$ cat config.mk
export PLATFORM = asap7
export DESIGN_NAME = alu_core
export DESIGN_NICKNAME = d
export VERILOG_FILES = /design/src/rtl/alu_pkg.sv /design/src/rtl/alu_datapath.sv /design/src/rtl/alu_core.sv
export SDC_FILE = /design/constraint.sdc
export NUM_CORES = 1
export LEC_CHECK = 0
export BUFFER_PORTS_ARGS = -buffer_cell BUFx2_ASAP7_75t_R
export CAP_MARGIN = 5
export CORE_AREA = 1 1 19.8 20
export CORNER = WC
export CTS_BUF_LIST = BUFx16f_ASAP7_75t_R
export DETAILED_ROUTE_END_ITERATION = 12
export DIE_AREA = 0 0 20.8 21
export PLACE_DENSITY_LB_ADDON = 0.1
export SYNTH_ARGS = -nofsm -noshare
export SYNTH_HDL_FRONTEND = slang
export SYNTH_HIERARCHICAL = 1
export SYNTH_MINIMUM_KEEP_SIZE = 0
export SYNTH_SLANG_ARGS = --single-unit
$ cat constraint.sdc
# times in ps, capacitances in fF
create_clock -name clk -period 1080 [get_ports clk]
set_input_delay 216 -clock clk [delete_from_list [all_inputs] [get_ports clk]]
set_output_delay 216 -clock clk [all_outputs]
set_load 5 [all_outputs]
$ cat src/rtl/alu_pkg.sv
// rtl/alu_pkg.sv - opcode encodings shared by the ALU datapath and its wrapper
package alu_pkg;

   // Four-bit operation selects; shift codes only decode when ALU_SHIFT_EN is defined
   typedef enum logic [3:0] {
      OP_AND = 4'b0000,
      OP_OR  = 4'b0001,
      OP_ADD = 4'b0010,
      OP_SUB = 4'b0110,
      OP_SLT = 4'b0111,
      OP_SLL = 4'b1000,
      OP_SRL = 4'b1001,
      OP_SRA = 4'b1010,
      OP_NOR = 4'b1100
   } alu_op_e;

endpackage

$ cat src/rtl/alu_datapath.sv
// rtl/alu_datapath.sv - combinational ALU result and signed-overflow (shifts gated by ALU_SHIFT_EN)
module alu_datapath
   import alu_pkg::*;
#(
   parameter int WIDTH = 32
) (
   input  logic [WIDTH-1:0] a,
   input  logic [WIDTH-1:0] b,
   input  logic [3:0]       op,
   output logic [WIDTH-1:0] result,
   output logic             overflow
);

   logic [WIDTH-1:0] sum;
   logic [WIDTH-1:0] diff;
   logic             add_ovf;
   logic             sub_ovf;
   logic             lt;

   assign sum  = a + b;
   assign diff = a - b;

   // Signed overflow: operands agree in sign (add) or differ (sub) and the result sign flips away from a
   assign add_ovf = (a[WIDTH-1] == b[WIDTH-1]) && (sum[WIDTH-1]  != a[WIDTH-1]);
   assign sub_ovf = (a[WIDTH-1] != b[WIDTH-1]) && (diff[WIDTH-1] != a[WIDTH-1]);

   // Signed less-than stays correct when a-b wraps: correct the difference sign with the overflow
   assign lt = diff[WIDTH-1] ^ sub_ovf;

`ifdef ALU_SHIFT_EN
   localparam int SHW = $clog2(WIDTH);
   logic [SHW-1:0] shamt;
   assign shamt = b[SHW-1:0];
`endif

   // Opcode decode; anything not decoded falls through to zero result and no overflow
   always_comb begin
      result   = '0;
      overflow = 1'b0;
      case (op)
         OP_AND: result = a & b;
         OP_OR:  result = a | b;
         OP_ADD: begin
            result   = sum;
            overflow = add_ovf;
         end
         OP_SUB: begin
            result   = diff;
            overflow = sub_ovf;
         end
         OP_SLT: result = {{(WIDTH-1){1'b0}}, lt};
         OP_NOR: result = ~(a | b);
`ifdef ALU_SHIFT_EN
         OP_SLL: result = a << shamt;
         OP_SRL: result = a >> shamt;
         OP_SRA: result = $signed(a) >>> shamt;
`endif
         default: begin
            result   = '0;
            overflow = 1'b0;
         end
      endcase
   end

endmodule

$ cat src/rtl/alu_core.sv
// rtl/alu_core.sv - single-cycle registered ALU top (shift opcodes enabled by ALU_SHIFT_EN)
module alu_core
   import alu_pkg::*;
#(
   parameter int WIDTH = 32
) (
   input  logic             clk,
   input  logic             rst_n,
   input  logic             in_valid,
   input  logic [WIDTH-1:0] A,
   input  logic [WIDTH-1:0] B,
   input  logic [3:0]       ALUOperation,
   output logic [WIDTH-1:0] ALUResult,
   output logic             Zero,
   output logic             Overflow,
   output logic             out_valid
);

   logic [WIDTH-1:0] dp_result;
   logic             dp_overflow;

   alu_datapath #(
      .WIDTH(WIDTH)
   ) u_datapath (
      .a        (A),
      .b        (B),
      .op       (ALUOperation),
      .result   (dp_result),
      .overflow (dp_overflow)
   );

   // Capture the datapath on each accepted operation; results hold while in_valid is low
   always_ff @(posedge clk or negedge rst_n) begin
      if (!rst_n) begin
         ALUResult <= '0;
         Zero      <= 1'b1;
         Overflow  <= 1'b0;
         out_valid <= 1'b0;
      end else begin
         out_valid <= in_valid;
         if (in_valid) begin
            ALUResult <= dp_result;
            Zero      <= (dp_result == '0);
            Overflow  <= dp_overflow;
         end
      end
   end

endmodule

Word level (Yosys, flattened, before mapping):

Index checks and enable logic that the tools add are counted.

* bitwise gates (word level): 4
* reductions and logical operators: 4
* $add $sub $neg: 2
* mux-type cells: 2
* equality and inequality tests: 9

Operator list (count)
* one-hot mux 32 bit (6 select lines): 1
* adder 32 bit: 1
* AND 32 bit: 1
* logical NOT 32 bit: 1
* inverter 32 bit: 1
* bitwise OR 32 bit: 1
* subtractor 32 bit: 1
* == test 4 x 3 -> 1 bit (second input constant): 2
* == test 4 x 1 -> 1 bit (second input constant): 1
* == test 4 x 2 -> 1 bit (second input constant): 1
* == test 4 bit (second input constant): 1
* logical NOT 4 bit: 1
* != test 1 bit: 3
* logical AND 1 bit: 2
* one-hot mux 1 bit (2 select lines): 1
* == test 1 bit: 1
* XOR 1 bit: 1

* word-level logic and storage cells: 25
* bits in registers: 35
* output and inout bits: 35
* bits of input ports: 71

Logic depth before layout (Yosys ltp):

Gate-level depths: netlist of run 1.

* depth after elaboration: 6
* mapped depth: 16
* depth with buffers taken out: 16

Cells and area by module:

The synthesis of run 1 kept the hierarchy.

By module, submodules not included
* alu_datapath: times used 1, seq. area each 0.000 um^2, area an instance 85.439 um^2, cells each 827
* alu_core: times used 1, seq. area each 13.268 um^2, area an instance 22.293 um^2, cells each 155

Worst setup path after synthesis of run 1:

Ideal clock, no wire load.

* path kind: input to register
* start: input port B[0]
* end: register Zero
* stages: 16
* setup slack: 166.3 ps
* arrival: 877.2 ps
* buffers on the path: 1
* required time: 1043.6 ps
* library setup time: 36.4 ps
* cells stage by stage: AND2x2 FAx1 INVx1 MAJx2 OA211x2 OR3x1 AO31x2 AO221x1 BUFx3 AO21x1 AO221x1 AO21x1 OR4x1 OR5x1 OR4x1 AOI21x1

* elaborated cells on any way between the ends: 10
* classes of those cells: 2 x add/sub; 1 x eq/ne; 1 x mux; 4 x bitwise; 2 x reduce/logical

RTL lines
* start: declaration: line alu_core.sv:11 `input logic [WIDTH-1:0] B,`
* subtractor 32 bit / adder 32 bit (equally long branches): line alu_datapath.sv:21, alu_datapath.sv:20
* one-hot mux 32 bit (6 select lines) (*): line alu_datapath.sv:40 `case (op)`
* net dp_result[24]: line alu_core.sv:19 `logic [WIDTH-1:0] dp_result;`
* logical NOT 32 bit (*): line alu_core.sv:43 `Zero <= (dp_result == '0);`
* end signal: assignment: line alu_core.sv:43
* end: declaration: line alu_core.sv:14 `output logic Zero,`

Mark *: on every way through the listed nets, which the timed path passes. The rest lies on a longest branch.
A chain may end at the register's enable or synchronous reset.

Worst setup path in the final report of run 1:

Ends and elaborated chain as after synthesis.

==> results of run 1 <==
[area by class of cell]
type / instances / area (sq um) / share of cell area [%]
repair buffers: 118 / 8.719 / 7.372
clock inverters: 3 / 0.1895 / 0.1603
clock buffers: 5 / 1.604 / 1.356
multi-input cells: 747 / 83.28 / 70.41
inverters: 128 / 5.599 / 4.734
flip-flops and latches: 35 / 13.27 / 11.22
well taps: 140 / 4.082 / 3.452
tie cells: 35 / 1.531 / 1.294
[layer usage]
layer  vias up  GRT usage, %  part of all wire (%)
M1        3629             -                     -
M2        5401         22.73                    46
M3         467         17.01                    46
M4          54         1.274                   6.3
M5           0         1.138                   1.6
M6           0             0                     0
M7           -             0                     0
[worst max-delay path: cells and delay by family]
family	cells	cell delay [ps]
buffers and inverters	2	63
AND/OR/NAND/NOR	5	278
adder cells (fa/ha/maj)	2	94
AO/OA/AOI/OAI	7	306
[metrics by stage]
step                      worst slack (ps)  util [%]  hold WS [ps]
after detailed placement             86.94     32.89         102.0
after global routing                 119.3     33.40         103.6
final                                138.4     33.40         101.8
after global placement               90.07     32.89         101.8
after floorplan                      166.3         -         97.53
after CTS                            145.1     33.40         102.8
[how the worst max path moves through the flow]
stage,cells past startpoint,end,startpoint,slack (ps)
detailed placement,16,Zero,B[0],87
CTS,16,Zero,B[0],145
floorplan,16,Zero,B[0],166
global route,17,Zero,A[0],119
global placement,16,Zero,B[0],90
finish,16,Zero,B[0],138
[layout by cell type (no fill, tap or decap), types with 18 or more instances in the layout]
cell,instances
MAJx2,82
AND3x1,28
OA211x2,20
TIEHIx1,35
AOI21x1,22
AO221x1,46
AO32x1,25
OA21x2,40
NOR2x1,39
AO21x1,104
NAND2x1,53
DFFASRHQNx1,35
AND2x2,105
INVx1,128
OR3x1,18
XNOR2x2,21
BUFx2,116
XOR2x2,21
[sequential cells by signal, indices dropped and copies added, names as in the netlist]
signal     count
Zero           1
ALUResult     32
out_valid      1
Overflow       1
[where the power goes]
group	leakage [uW]	internal (uW)	total, uW	switching [uW]
sequential	0.0766	28.0	29.2	1.07
combinational	1.09	49.2	112	61.8
clock	0.0378	25.6	38.4	12.7
[logic make-up after synthesis]
logic type / Yosys count
AO/OA/AOI/OAI: 322
AND/OR/NAND/NOR: 295
buffers and inverters: 199
adder cells (fa/ha/maj): 84
XOR/XNOR: 46
flip-flops: 35
other: 1
==> impl_results.md, run 1 <==
* Die H at 21 um
* DR pass1 iterations at 4
* Final worst-path cycle share at 87.19%
* Yosys top cell area share at 12.32%
* M2 Wirelength at ~1500 um
* Post-synth top cells: INVx1, AND2x2, AO21x1
* Vias at 9551
* Compound-gate portion of the synthesized area at 35.39%
* CTS root buf: BUFx16f
* Crit-path slowest cell: OR5x1
* Pwr Density at approximately 1500 mW/mm^2
* Dpl cells at 1203
* Initial Util at 30.42%
* First-iteration detailed-routing DRC count at 209
* Synth area leaders: DFFASRHQNx1, MAJx2, AND2x2, AO21x1, AO221x1
* Largest net degree at the start of global routing at 36
* # hold bufs at CTS at 0
* Adder-Cell Fraction of Synth Area at 10.37%
* Vias in the first global route at 8261
* Post-CTS Setup Inserts at 0
* WHS Path Cells at 2
* CTS tree: done
* Post-CTS sizing at 0
* Flop-to-flop setup slack at between 800 and 900 ps
* Crit-path cells: BUFx2 -> AND2x2 -> FAx1 -> INVx1 -> MAJx2 -> OA211x2 -> OR3x1 -> AO31x2 -> AO221x1 -> AO21x1 -> AO221x1 -> AO21x1 -> OR4x1 -> OR5x1 -> OR4x1 -> AOI21x1
* Non-filler cells, final at 1211
* Worst reg-to-reg path cell count at 2
* Hold path start: ALUResult[29]
* Full die area at 436.8 sq um
* Final hold vios at 0
* Routed vias/inst at between 7 and 8
* Worst slew pin tran at around 200 ps
* Finish-stage setup viols at 0
* RSZ-0062 raised after global routing: no
* Largest family of logic cells by synthesized area: compound AO/OA/AOI/OAI gates
* Maximum clock path buffer count at 2
* Synth-to-layout area growth at 9.784%
* Clock-pin slew on the worst setup and hold paths at between 10 and 15 ps
* GPL Wtd Cong at 0.5849
* Worst Hold End: ALUResult[29]
* Setup TNS at 0 ps
* Layout fillers at around 1900
* GRT Overall Usage at between 8 and 9%
* Final #Nets at 1143
* Synth warn at 33
* Max VDD drop at 593.7 uV
* Port Buf Inserts at 105
* Max-cap violations at 0
* Worst Clk Skew at 0 ps
* Max-slew violations at 0
* Antenna Cells at 0
* Syn Inst Count at 982
* Register bit total from synthesis at 35
* Worst slew margin at 38.08%
* Synth async-reset ratio at 100.0%
* Detailed placer's ending HPWL at 2686 um
* Max FO, Critical Path at 7
* Worst flop-to-flop path startpoint: ALUResult[29]
* Die Width at 20.80 um
* Outcome: finished, final reports clean
* Max stage delay on crit path at 75 ps
* Cell Area, Synth at 107.7 sq um
* Remaining antenna violation count after routing at 0
* Fmax at approximately 1100 MHz
* Wirelength, routed at 3265 um
* WP data required at between 1000 and 1500 ps
* Setup crit end kind: flip-flop
* Core Box Area at 354.1 sq um
* DRC errors left at 0
* Routed len/inst at 2.696 um
* Rows at 70
* M4 wire length at a little over 200 um
* Simple-gate portion of the synthesized area at approximately 25%
* XOR/XNOR share of the synthesized area at about 7%
* M3 WL at 1512 um
* Arrival @ worst endpoint at 960 ps
* Worst Hold Class: reg -> reg
* Final instance area at 118.3 sq um
* Startpoint type of the worst setup path: input port
* Synth area leader: DFFASRHQNx1
* Placed Area at 116.5 sq um
* Worst r2r dst: ALUResult[29]
* First-pass GRT wire length at 4780 um
* Fin crit period at 941.6 ps
* Cell variety after synth at 47
* Setup CP Type: in -> reg
* Most common cell in the netlist: INVx1
* Main synth FF type: DFFASRHQNx1
* Lkg Pwr at 1.201 uW
* CTS sink cnt at 35
* Overall power at around 180 uW
* Skew-Pair Late Insertion Delay at between 50 and 60 ps
* H-tree lvl count at 2
* I/O pin cnt at 106
* Sequential share of the synthesized area at 12.32%
* TritonCTS Buffers at 5
* Total gr overflow at 0
* Mean Syn Cell Area at 0.1097 sq um
* Share of post-route cells with drive strength above 1 at 42.86%
Note: power is estimated with default switching activity, not from simulation.
==> run 2, diff against run 1 <==
--- a/config.mk
+++ b/config.mk
@@ -5,13 +5,14 @@
 export SDC_FILE = /design/constraint.sdc
 export NUM_CORES = 1
 export LEC_CHECK = 0
+export ABC_AREA = 0
 export BUFFER_PORTS_ARGS = -buffer_cell BUFx2_ASAP7_75t_R
 export CAP_MARGIN = 5
-export CORE_AREA = 1 1 19.8 20
+export CORE_AREA = 1 1 15.1 15.3
 export CORNER = WC
 export CTS_BUF_LIST = BUFx16f_ASAP7_75t_R
 export DETAILED_ROUTE_END_ITERATION = 12
-export DIE_AREA = 0 0 20.8 21
+export DIE_AREA = 0 0 16.1 16.3
 export PLACE_DENSITY_LB_ADDON = 0.1
 export SYNTH_ARGS = -nofsm -noshare
 export SYNTH_HDL_FRONTEND = slang
==> impl_results.md, run 2 (same netlist as run 1, synthesis figures left out) <==
* Port Buf Inserts at approximately 110
* M3 WL at about 1200 um
* CTS tree: done
* Top reg by flops: ALUResult
* Skew-Pair Late Insertion Delay at between 50 and 60 ps
* Maximum clock path buffer count at 2
* Max reg flops at 32
* Startpoint type of the worst setup path: input port
* First-pass GRT wire length at 4171 um
* Post-CTS sizing at 0
* Max VDD drop at 951.0 uV
* Arrival @ worst endpoint at ~960 ps
* Die Width at 16.10 um
* Worst slew pin tran at 260.0 ps
* Detailed placer's ending HPWL at 2201 um
* Dpl cells at 1164
* DRC errors left at 0
* Final worst-path cycle share at 87.03%
* Pwr Density at about 1500 mW/mm^2
* Remaining antenna violation count after routing at 0
* Final hold vios at 0
* Sequential cell area at roughly 13 sq um
* First-iteration detailed-routing DRC count at 256
* Most common library cell in the layout ignoring fill and taps: INVx1
* Clock-pin slew on the worst setup and hold paths at about 14 ps
* Initial Util at 54.65%
* Non-filler cells, final at between 1000 and 1500
* GPL Wtd Cong at 0.5887
* DR pass1 iterations at 4
* I/O pin cnt at 106
* Full die area at 262.4 sq um
* Vias at 9525
* Area occupied by multi-input gates at 83.28 sq um
* PnR worst setup slack at 140.1 ps
* CTS sink cnt at 35
* Worst slew margin at 18.75%
* Fmax at 1064 MHz
* Finish-stage setup viols at 0
* H-tree lvl count at 2
* Share of post-route cells with drive strength above 1 at 42.64%
* WP data required at 1098 ps
* Wirelength, routed at roughly 2700 um
* Rows at 52
* Outcome: finished, final reports clean
* Max-slew violations at 0
* Layout fillers at 1196
* Most frequent cells in the layout: INVx1, BUFx2, AND2x2
* TritonCTS Buffers at 5
* # hold bufs at CTS at 0
* Post-CTS Setup Inserts at 0
* CTS root buf: BUFx16f
* Setup crit end kind: flip-flop
* Synth-to-layout area growth at 8.485%
* Setup CP Type: in -> reg
* M4 wire length at 287 um
* Max-cap violations at 0
* Worst Hold Class: reg -> reg
* Post-place setup slack at around 90 ps
* Max FO, Critical Path at 7
* Setup TNS at 0 ps
* Worst Clk Skew at 0 ps
* Vias in the first global route at ~8300
* Lkg Pwr at 1.193 uW
* RSZ-0062 raised after global routing: no
* M2 Wirelength at 1114 um
* Largest net degree at the start of global routing at 36
* GRT Overall Usage at around 12%
* Total gr overflow at 0
* Die H at between 15 and 20 um
* Final #Nets at 1140
* Routed len/inst at 2.307 um
* Routed vias/inst at between 8 and 9
* Fin crit period at about 940 ps
* Core Box Area at 197.1 sq um
* Antenna Cells at 0
## run 2: area by class of cell
cell class | instances | area share (%)
Timing Repair Buffer | 115 | 7.223
Clock buffer | 5 | 1.372
Clock inverter | 2 | 0.09980
Tap cell | 104 | 2.595
Inverter | 128 | 4.790
Sequential cell | 35 | 11.35
Multi-Input combinational cell | 747 | 71.26
Tie cell | 35 | 1.310
## run 2: per-stage QoR
step / hold slack, ps / power (uW) / utilization (%) / cell area (sq um)
floorplan: 97.53 / 121.1 / - / 109.2
global placement: 101.8 / 138.7 / 58.42 / 115.2
detailed placement: 102.1 / 139.1 / 58.42 / 115.2
CTS: 102.9 / 177.0 / 59.29 / 116.9
global route: 104.3 / 183.0 / 59.29 / 116.9
finish: 101.5 / 177.0 / 59.29 / 116.9
## run 2: worst paths after layout
path / cells after the start / slack, ps / from / endpoint
max: 16 / 140 / B[0] / Zero
min: 2 / 101 / ALUResult[11] / ALUResult[11]
max reg2reg: 2 / 889 / ALUResult[29] / ALUResult[29]
min reg2reg: 2 / 101 / ALUResult[11] / ALUResult[11]
max in group asynchronous: 2 / 738 / rst_n / Zero
min in group asynchronous: 1 / 168 / rst_n / ALUResult[24]
## run 2: where the power goes
group | switching (uW) | internal, uW | total (uW)
combinational | 60.1 | 49.1 | 110
clock | 12.1 | 25.2 | 37.4
sequential | 1.13 | 28.0 | 29.3
## run 2: per-layer routing
metal  vias up  share of wire (%)  track usage (%)
M1        3621                  -                -
M2        5187                 41            30.94
M3         661                 46            23.72
M4          56                 11            1.897
M5           0                1.9            1.909
M6           0                  0                0
M7           -                  0                0
## run 2: worst max-delay path: stages
cell and delay, ps:
BUFx2 34, AND2x2 39, FAx1 46, INVx1 28, MAJx2 48, OA211x2 56, OR3x1 55, AO31x2 33
AO221x1 70, AO21x1 42, AO221x1 46, AO21x1 40, OR4x1 52, OR5x1 75, OR4x1 56, AOI21x1 20
==> run 3, diff against run 2 <==
--- a/config.mk
+++ b/config.mk
@@ -13,7 +13,7 @@
 export CTS_BUF_LIST = BUFx16f_ASAP7_75t_R
 export DETAILED_ROUTE_END_ITERATION = 12
 export DIE_AREA = 0 0 16.1 16.3
-export PLACE_DENSITY_LB_ADDON = 0.1
+export PLACE_DENSITY = 0.77
 export SYNTH_ARGS = -nofsm -noshare
 export SYNTH_HDL_FRONTEND = slang
 export SYNTH_HIERARCHICAL = 1
==> impl_results.md, run 3 (same netlist as run 1, synthesis figures left out) <==
* Setup TNS at 0 ps
* Detailed placer's ending HPWL at 2189 um
* Total gr overflow at 0
* Sequential share of power at roughly 17%
* Most frequent cells in the layout: INVx1, BUFx2, AND2x2
* RSZ-0062 raised after global routing: no
* H-tree lvl count at 2
* Share of post-route cells with drive strength above 1 at 42.54%
* Initial Util at 54.65%
* Max VDD drop at 987.7 uV
* CTS sink cnt at 35
* GRT Overall Usage at between 10% and 20%
* Layout fillers at 1103
* CTS root buf: BUFx16f
* Routed vias/inst at ~8
* Final hold slack at 101.3 ps
* Non-filler cells, final at 1169
* WP data required at 1098 ps
* Routed len/inst at 2.296 um
* Dpl cells at between 1000 and 1500
* Startpoint type of the worst setup path: input port
* Top reg by flops: ALUResult
* CTS tree: done
* Arrival @ worst endpoint at 958 ps
* Vias at 9637
* Port Buf Inserts at roughly 110
* Worst Hold Class: reg -> reg
* Most common library cell in the layout ignoring fill and taps: INVx1
* Largest net degree at the start of global routing at 36
* Fmax at between 1000 and 1500 MHz
* Setup CP Type: in -> reg
* Max reg flops at 32
* TritonCTS Buffers at 5
* Worst slew pin tran at 261.3 ps
* Fin crit period at approximately 940 ps
* Synth-to-layout area growth at 8.310%
* Internal cell power at 102.3 uW
* PnR worst setup slack at approximately 140 ps
* Lkg Pwr at 1.187 uW
* Worst slew margin at 18.36%
* Maximum clock path buffer count at 2
* GPL Wtd Cong at 0.6128
* Final #Nets at 1138
* Finish-stage setup viols at 0
* Max-slew violations at 0
* Post-CTS Setup Inserts at 0
* Pwr Density at 1518 mW/mm^2
* Post-CTS sizing at 0
* Wirelength, routed at 2684 um
* DR pass1 iterations at 4
* Post-place setup slack at 92.11 ps
* Final worst-path cycle share at slightly below 90%
* Setup crit end kind: flip-flop
* Outcome: finished, final reports clean
* Clock power frac at 21.2%
* P_sw at approximately 74 uW
* First-pass GRT wire length at ~4200 um
* Die Width at ~16 um
* Die H at approximately 16 um
* Sw Share at 41.56%
* Max-cap violations at 0
* DRC errors left at 0
* Worst Clk Skew at 0 ps
* Full die area at 262.4 sq um
* Antenna Cells at 0
* First-iteration detailed-routing DRC count at 303
* Remaining antenna violation count after routing at 0
* Core Box Area at 197.1 sq um
* Final hold vios at 0
* # hold bufs at CTS at 0
* Max FO, Critical Path at 5
* Rows at 52
* Vias in the first global route at 8391
* Skew-Pair Late Insertion Delay at 54 ps
* I/O pin cnt at between 100 and 150
* Clock-pin slew on the worst setup and hold paths at 14 ps
* Combinational group share of total power at 62.3%
[run 3: changes by cell type in the layout (fill, tap and decap cells not counted)]
cell | before | now
BUFx5 | 1 | 0
BUFx2 | 113 | 112
[run 3: critical path: stages]
cell	delay, ps
BUFx2	33
INVx1	29
AND2x2	43
FAx1	43
OR2x2	49
OA211x2	60
OAI21x1	27
NAND2x1	27
AO221x1	69
AO21x1	56
AOI21x1	30
OA221x2	37
OAI21x1	18
OR4x1	61
OR5x1	75
OR4x1	64
AOI21x1	19
[run 3: path summary, 6_finish.rpt]
check | depth (start not counted) | slack [ps] | from | end
min reg2reg | 2 | 101 | ALUResult[29] | ALUResult[29]
min | 2 | 101 | ALUResult[29] | ALUResult[29]
max in group asynchronous | 1 | 773 | rst_n | Zero
min in group asynchronous | 1 | 209 | rst_n | ALUResult[27]
max reg2reg | 2 | 893 | ALUResult[29] | ALUResult[29]
max | 17 | 140 | A[0] | Zero
[run 3: layout make-up]
| class | instances | area, sq um | share of cell area, % |
|---|---|---|---|
| multi-input cells | 747 | 83.28 | 71.37 |
| flip-flops and latches | 35 | 13.27 | 11.37 |
| repair buffers | 113 | 8.252 | 7.072 |
| inverters | 128 | 5.599 | 4.798 |
| well taps | 104 | 3.033 | 2.599 |
| clock buffers | 5 | 1.604 | 1.374 |
| tie cells | 35 | 1.531 | 1.312 |
| clock inverters | 2 | 0.1166 | 0.09996 |
[run 3: stage by stage]
step	power, uW	utilization [%]	cell area (sq um)
4_1_cts	176.4	59.19	116.7
3_3_place_gp	137.8	58.32	115.0
2_1_floorplan	121.1	-	109.2
5_1_grt	182.6	59.19	116.7
6_report	177.1	59.19	116.7
3_5_place_dp	138.9	58.32	115.0
[run 3: routing by layer]
| metal | wire length [um] | track usage (%) | up-vias |
|---|---|---|---|
| M1 | - | - | 3619 |
| M5 | 77 | 2.409 | 0 |
| M4 | 341 | 2.579 | 72 |
| M2 | 992 | 29.12 | 5205 |
| M6 | 0 | 0 | 0 |
| M7 | 0 | 0 | - |
| M3 | 1273 | 24.19 | 741 |
[run 3: power by group through the flow]
stage | Sequential (uW) | Combinational, uW | Clock (uW)
after floorplan | 29.5 | 91.6 | 0
after global placement | 29.6 | 108 | 0
after detailed placement | 29.7 | 109 | 0
after CTS | 29.3 | 109 | 37.6
after global routing | 29.5 | 115 | 38.4
final | 29.3 | 110 | 37.5
